$ cat config.mk
export PLATFORM = asap7
export DESIGN_NAME = cdb_arbiter
export DESIGN_NICKNAME = d
export VERILOG_FILES = /design/src/rtl/cdb_arbiter.sv
export SDC_FILE = /design/constraint.sdc
export NUM_CORES = 2
export LEC_CHECK = 0
export ABC_CLOCK_PERIOD_IN_PS = 515
export BUFFER_PORTS_ARGS = -buffer_cell BUFx4_ASAP7_75t_R
export CAP_MARGIN = 10
export CORE_MARGIN = 1.2
export CORE_UTILIZATION = 31
export CORNER = BC
export DETAILED_ROUTE_END_ITERATION = 7
export REMOVE_ABC_BUFFERS = 1
export SETUP_SLACK_MARGIN = 5.0
export SLEW_MARGIN = 0
export SYNTH_ARGS = -nofsm -noshare
export SYNTH_HDL_FRONTEND = slang
export SYNTH_SLANG_ARGS = --single-unit
$ cat constraint.sdc
# times in ps, capacitances in fF
create_clock -name clock -period 515 [get_ports clock]
set_input_delay 103 -clock clock [delete_from_list [all_inputs] [get_ports clock]]
set_output_delay 103 -clock clock [all_outputs]
set_load 0.5 [all_outputs]
$ cat src/rtl/cdb_arbiter.sv
// cdb_arbiter
//   Round-robin arbiter that packs up to N finished functional-unit results
//   per cycle onto N registered CDB lanes feeding the complete stage.
//
// Ports
//   clock          : single clock, all state changes on its rising edge
//   reset          : synchronous, active-low reset
//   req_valid      : [NUM_REQ] FU i holds a finished result
//   req_entry      : [NUM_REQ] payload of FU i (held stable until granted)
//   req_grant      : [NUM_REQ] combinational grant, transfer this cycle
//   flush          : squash, blocks every transfer in the current cycle
//   cdb_valid      : [N] registered lane-valid bits
//   cdb_entry      : [N] registered lane payloads (zero when lane unused)
//   conflict_count : saturating count of non-flush cycles with > N requests

`ifndef N
`define N 3
`endif

package cdb_pkg;
  // Opaque result payload; the arbiter never looks inside it.
  typedef struct packed {
    logic [5:0]  rob_idx;
    logic        mispredict;
    logic        branch_taken;
    logic [31:0] branch_target;
    logic [6:0]  dest_pr;
    logic [31:0] result;
  } ex_complete_entry_t;
endpackage

module cdb_arbiter #(
  parameter int N       = `N,
  parameter int NUM_REQ = 6
) (
  input  logic                           clock,
  input  logic                           reset,
  input  logic [NUM_REQ-1:0]             req_valid,
  input  cdb_pkg::ex_complete_entry_t    req_entry [NUM_REQ],
  output logic [NUM_REQ-1:0]             req_grant,
  input  logic                           flush,
  output logic [N-1:0]                   cdb_valid,
  output cdb_pkg::ex_complete_entry_t    cdb_entry [N],
  output logic [15:0]                    conflict_count
);

  localparam int PTR_W  = (NUM_REQ > 1) ? $clog2(NUM_REQ) : 1;
  localparam int LANE_W = (N > 1) ? $clog2(N) : 1;

  logic [PTR_W-1:0]            rr_ptr_r;
  logic [PTR_W-1:0]            rr_ptr_nxt_s;
  logic [NUM_REQ-1:0]          grant_s;
  logic [N-1:0]                lane_valid_s;
  cdb_pkg::ex_complete_entry_t lane_entry_s [N];
  logic                        overload_s;
  int                          req_cnt_s;
  int                          gcnt_s;
  int                          idx_s;

  logic [N-1:0]                cdb_valid_r;
  cdb_pkg::ex_complete_entry_t cdb_entry_r [N];
  logic [15:0]                 conflict_count_r;

  // Count requests (for overload detection) independent of reset/flush.
  always_comb begin
    req_cnt_s = 0;
    for (int i = 0; i < NUM_REQ; i++) begin
      if (req_valid[i]) begin
        req_cnt_s = req_cnt_s + 1;
      end else begin
        req_cnt_s = req_cnt_s;
      end
    end
  end

  // Round-robin scan from rr_ptr: grant the first N valid requesters and
  // pack them into lanes in scan order; pointer follows the last grant.
  always_comb begin
    grant_s      = '0;
    lane_valid_s = '0;
    for (int k = 0; k < N; k++) begin
      lane_entry_s[k] = '0;
    end
    rr_ptr_nxt_s = rr_ptr_r;
    gcnt_s       = 0;
    idx_s        = 0;
    if (reset && !flush) begin
      for (int j = 0; j < NUM_REQ; j++) begin
        idx_s = (int'(rr_ptr_r) + j) % NUM_REQ;
        if (req_valid[PTR_W'(idx_s)] && (gcnt_s < N)) begin
          grant_s[PTR_W'(idx_s)]       = 1'b1;
          lane_valid_s[LANE_W'(gcnt_s)] = 1'b1;
          lane_entry_s[LANE_W'(gcnt_s)] = req_entry[PTR_W'(idx_s)];
          rr_ptr_nxt_s                 = PTR_W'((idx_s + 1) % NUM_REQ);
          gcnt_s                       = gcnt_s + 1;
        end else begin
          gcnt_s = gcnt_s;
        end
      end
    end else begin
      gcnt_s = 0;
    end
  end

  // Flush and reset both suppress the overload count.
  always_comb begin
    if (reset && !flush && (req_cnt_s > N)) begin
      overload_s = 1'b1;
    end else begin
      overload_s = 1'b0;
    end
  end

  // Lane registers, round-robin pointer and saturating conflict counter.
  always_ff @(posedge clock) begin
    if (!reset) begin
      cdb_valid_r <= '0;
      for (int k = 0; k < N; k++) begin
        cdb_entry_r[k] <= '0;
      end
      rr_ptr_r         <= '0;
      conflict_count_r <= 16'h0000;
    end else begin
      cdb_valid_r <= lane_valid_s;
      for (int k = 0; k < N; k++) begin
        cdb_entry_r[k] <= lane_entry_s[k];
      end
      rr_ptr_r <= rr_ptr_nxt_s;
      if (overload_s && (conflict_count_r != 16'hFFFF)) begin
        conflict_count_r <= conflict_count_r + 16'd1;
      end else begin
        conflict_count_r <= conflict_count_r;
      end
    end
  end

  assign req_grant      = grant_s;
  assign cdb_valid      = cdb_valid_r;
  assign cdb_entry      = cdb_entry_r;
  assign conflict_count = conflict_count_r;

endmodule

== After elaboration in Yosys (flattened, before gate mapping) ==
Cells that the tools add are included.
Storage, ports and cells
  register bits after elaboration: 259
  latch bits: 0
  word-level logic and storage cells: 278
  memories: 0
  ROM bits: 0
  bits in writable memories: 0
  bits of input ports: 483
Cells by class
  mux-type cells: 130
  reduce and logical (&&, ||, !) cells: 28
  divide/modulo/power cells: 12
  bitwise operators: 21
  order comparisons: 44
  shift operators: 0
  add/subtract/negate cells: 21
  multipliers: 0
  equal/unequal tests: 1
Operators with widths (number)
  $mux W237: 9
  $mux W79: 19
  $bmux W79 S3: 6
  $bwmux W237: 5
  $demux W79 S2: 5
  $add A32 B2 Y32 const B: 15
  $mux W32: 14
  $mod A32 B4 Y32 const B: 11
  $lt A32 B3 Y1 const B: 5
  $mux W6: 12
  $mux W3: 15
  $gt A32 B3 Y1 const B: 1
  $mod A4 B4 Y32 const B: 1
  $lt A3 B5 Y1 const B: 6
  $or A6 B6 Y6: 5
  $mux W1: 28
  $ge A3 B4 Y1 const B: 6
  $logic_and A1 B1 Y1: 24
  $lt A2 B4 Y1 const B: 5
  $bmux W1 S3: 6
  $demux W1 S3: 6
  $ge A3 B1 Y1 const B: 6
  $not A3 Y3: 6
  $add A16 B1 Y16 const B: 1
  14 further kinds: 40

== Longest topological paths before layout ==
  depth after elaboration: 29
  gate-level depth with buffers: 16
  mapped depth without buffers: 12

== Worst setup path after synthesis ==
OpenSTA, ideal clock, no wires.
  kind: input port to output port
  from: input port req_valid[2]
  to: output port req_grant[2]
  path slack: 75.2 ps
  arrival: 336.8 ps
  path buffers: 2
  stages on the path: 12
  cell sequence: BUFx2 -> NAND2x1 -> OA211x2 -> OR3x1 -> AO32x1 -> BUFx2 -> OA211x2 -> OAI21x1 -> NAND2x1 -> AO221x1 -> AO32x1 -> AND2x2
On the way
  cells in the longest elaborated chain, start to end: 25
  elaborated cells between the ends (all ways): 59
  those cells by class: 4 x add/sub; 5 x order compare; 40 x mux; 5 x bitwise; 5 x reduce/logical
Ends and longest elaborated chain
  from (decl): RTL line 38  | input logic [NUM_REQ-1:0] req_valid,
  $bmux W1 S3: RTL line 90  | if (req_valid[PTR_W'(idx_s)] && (gcnt_s < N)) begin
  $mux W1 (not written as such) (2 in series): RTL line 90
  $mux W1: RTL line 90
  $mux W32: RTL line 87  | if (reset && !flush) begin
  $lt A32 B3 Y1: RTL line 90
  $logic_and A1 B1 Y1: RTL line 90
  $mux W32: RTL line 90
  $mux W32: RTL line 87
  [... 8 more ...]
  $lt A32 B3 Y1: RTL line 90
  $logic_and A1 B1 Y1: RTL line 90
  $mux W32: RTL line 90
  $mux W32: RTL line 87
  $lt A32 B3 Y1: RTL line 90
  $logic_and A1 B1 Y1: RTL line 90
  $mux W6 *: RTL line 90
  $mux W6 *: RTL line 87
  to (decl): RTL line 40  | output logic [NUM_REQ-1:0] req_grant,
Every way passes the cells marked *; elsewhere a longest branch is shown, timed or not. The select of a mux whose other input is x is not followed.

== Worst setup path in the final report ==
  from: register rr_ptr_r[1]
  to: output port req_grant[2]
On the way
  cells in the longest elaborated chain, start to end: 26
  elaborated cells between the ends (all ways): 100
  those cells by class: 9 x add/sub; 6 x div; 17 x order compare; 52 x mux; 5 x bitwise; 11 x reduce/logical
Ends and longest elaborated chain
  from (decl): RTL line 50  | logic [PTR_W-1:0] rr_ptr_r;
  from (signal assigned): RTL line 128  | rr_ptr_r <= rr_ptr_nxt_s;
  branches (longest 24 deep; another with $mod A32 B4 Y32)
  $mux W6 *: RTL line 90
  $mux W6 *: RTL line 87
Every way passes the cells marked *. The select of a mux whose other input is x is not followed.

==> impl_results.md <==
- Clock tree buffer depth: 2
- FFs w/ async S/R, synth: 0%
- Die width: 40.6 um
- Worst Tran Pin Value: 337 ps
- Grt ovf: 0
- FMAX: 2000 MHz
- CP Class: reg -> out
- Root Driver: BUFx8
- Crit path capture type: output pin
- Vias in the first global route: 38700
- TritonCTS clock tree: built
- Most frequent cells in the layout: AO21x1, BUFx4, AND2x2
- Warnings, synthesis: 1
- WP data arrival: 396 ps
- Final #Nets: 5233
- Pwr dens: 16700 nW/um^2
- Crit path time final: 499 ps
- # fillers: 7221
- Largest net degree at the start of global routing: 143
- Synthesized area per cell: 0.103 sq um
- Post-Syn Area: 453 sq um
- Layout area overhead: 14.1%
- GPL Wtd Cong: 0.572
- Ant diodes: 0
- RSZ-0062 raised after global routing: true
- Total number of placement rows: 141
- Ports: 745
- Post-route DRC: 0
- Failing checks: max-slew violations
- Clock skew: 9.00 ps
- Most common cell after layout, fill and taps aside: AO21x1
- Total Power: 8.66 mW
- Die footprint: 1650 sq um
- Hpwl dp: 12000 um
- Die Span Y: 40.6 um
- Worst-skew pair later-pin latency: 72 ps
- Gate Count Post-Synth: 4399
- Leakage: 341 nW
- Buffers added on ports: 662
- Initial Util: 31.2%
- Unique cell type count in the Yosys netlist: 45
- Routed WL: 17100 um
- Final Slew Violations: 28
- #FFs+latches synth: 179
- Setup slack at placement: 33.4 ps
- CTS buffer count: 17
- Drt wl/cell: 3.33 um
- Placeable Area: 1450 sq um
- First-pass GRT wire length: 24000 um
- Worst hold slack: 45.5 ps
- Final WS setup: 15.8 ps
- Main synth FF type: DFFHQNx1
- Worst hold path type: reg -> reg
- Outcome: complete, but fails checks
- Post-Layout Cell Count: 5116
- GRT Resource Usage Total: 11.8%
- Req. time, crit path: 412 ps
- Rel. slew slack: -5.37%
- Final ANT Viol Nets: 0
- Clk slew on worst S/H paths: 15 ps
- Final setup fails: 0
- VDD IR-drop max: 6.00 mV
- Htree depth: 4
- Placed insts: 5049
- Via count: 44700
- Max-Cap Viols: 0
- Crit start category: flop
- Vias/cell: 8.74
- Initial drt markers: 1064
- DRT Pass-1 Iters: 4
- Final hold vios: 0
- Final period util: 96.9%
- Sinks on Clock Net: 179
- Worst Path Max Fanout: 5
- Hold-fix buffers, CTS: 0
- Sequential share of the synthesized area: 11.5%
- Share of cells above drive strength 1: 45.9%
-- per-stage QoR --
step	util [%]	cell area (sq um)	setup TNS (ps)
2_1_floorplan	-	415	-588260
3_3_place_gp	34.7	505	0
3_5_place_dp	34.7	505	0
4_1_cts	35.4	515	0
5_1_grt	35.6	517	0
6_report	35.6	517	0
-- report_power, final --
group | total, mW | switching (mW) | internal (mW)
Sequential | 0.891 | 0.0724 | 0.818
Clock | 0.666 | 0.286 | 0.380
Combinational | 7.10 | 3.41 | 3.69
Total | 8.66 | 3.77 | 4.89
-- cell type report --
type / count / area (sq um) / area share (%)
Timing Repair Buffer: 796 / 82.4 / 15.9
Clock buffer: 21 / 6.33 / 1.22
Multi-Input combinational cell: 3404 / 348 / 67.3
Inverter: 269 / 12.0 / 2.32
Tap cell: 353 / 10.3 / 1.99
Sequential cell: 179 / 52.3 / 10.1
Timing Repair inverter: 1 / 0.0875 / 0.0169
Clock inverter: 11 / 2.11 / 0.409
Tie cell: 82 / 3.59 / 0.693
-- path summary, 6_finish.rpt --
check | slack, ps | to | startpoint | cells past startpoint
worst max-delay path | 16 | req_grant[2] | rr_ptr_r[1] | 12
worst min-delay path | 46 | conflict_count[4] | conflict_count[3] | 2
worst max register to register | 57 | cdb_entry[234] | rr_ptr_r[2] | 12
worst min register to register | 46 | conflict_count[4] | conflict_count[3] | 2
-- logic make-up after synthesis --
| kind of cell | Yosys count | synth area share (%) |
|---|---|---|
| AO/OA/AOI/OAI | 2226 | 53.5 |
| XOR/XNOR | 13 | 0.463 |
| adder cells (fa/ha/maj) | 2 | 0.0579 |
| buffers and inverters | 818 | 11.8 |
| flip-flops | 179 | 11.5 |
| other | 1 | 0.00965 |
| AND/OR/NAND/NOR | 1160 | 22.6 |
-- timing repair --
action                     CTS  global route
pin swaps                    2             6
setup endpoints to repair    4             4
gates resized for setup      4             8
setup buffers               14            14
gates cloned                 3             1
-- worst max-delay path: stages, from the launching register on --
cell and delay (ps):
DFFHQNx3 61, BUFx3 21, BUFx3 15, OA211x2 28, OR3x2 29, AO32x2 34
OA211x2 30, OAI21x1 18, NAND2x1 11, AO221x1 21, AO32x1 22, AND2x2 15
BUFx4 18
-- cell usage after synthesis, types with 3 or more instances --
library cell / count / share of area, %
AND2x2: 629 / 12
AND3x1: 29 / 0.56
AND4x1: 3 / 0.068
AO21x1: 876 / 17
AO221x1: 164 / 5.3
AO22x1: 246 / 7.1
AO32x1: 25 / 0.64
AOI211x1: 22 / 0.85
AOI21x1: 274 / 7.1
BUFx2: 508 / 8.2
BUFx3: 19 / 0.37
BUFx4f: 7 / 0.18
BUFx6f: 12 / 0.39
DFFHQNx1: 179 / 12
INVx1: 266 / 2.6
INVx2: 3 / 0.039
NAND2x1: 180 / 3.5
NOR2x1: 102 / 2.0
NOR3x1: 5 / 0.18
OA211x2: 379 / 9.8
OA21x2: 138 / 3.1
OAI21x1: 92 / 2.4
OR2x2: 163 / 3.1
OR3x1: 33 / 0.64
OR4x1: 7 / 0.16
OR5x1: 3 / 0.077
XNOR2x2: 11 / 0.39
-- state kept, by name, summed over array words and instances, names as in the netlist --
signal          count
rr_ptr_r            3
cdb_entry         158
conflict_count     16
cdb_valid           2
-- routing by layer --
metal / wire, um / global-route usage [%] / vias up / part of all wire, %
M1: - / - / 16400 / -
M2: 6130 / 26.8 / 23900 / 36
M3: 7690 / 22.7 / 3827 / 45
M4: 2460 / 4.88 / 636 / 14
M5: 778 / 3.38 / 6 / 4.6
M6: 1 / 0 / 2 / 0.0059
M7: 0 / 0 / - / 0
No activity file was read; power rests on OpenSTA's default activity.
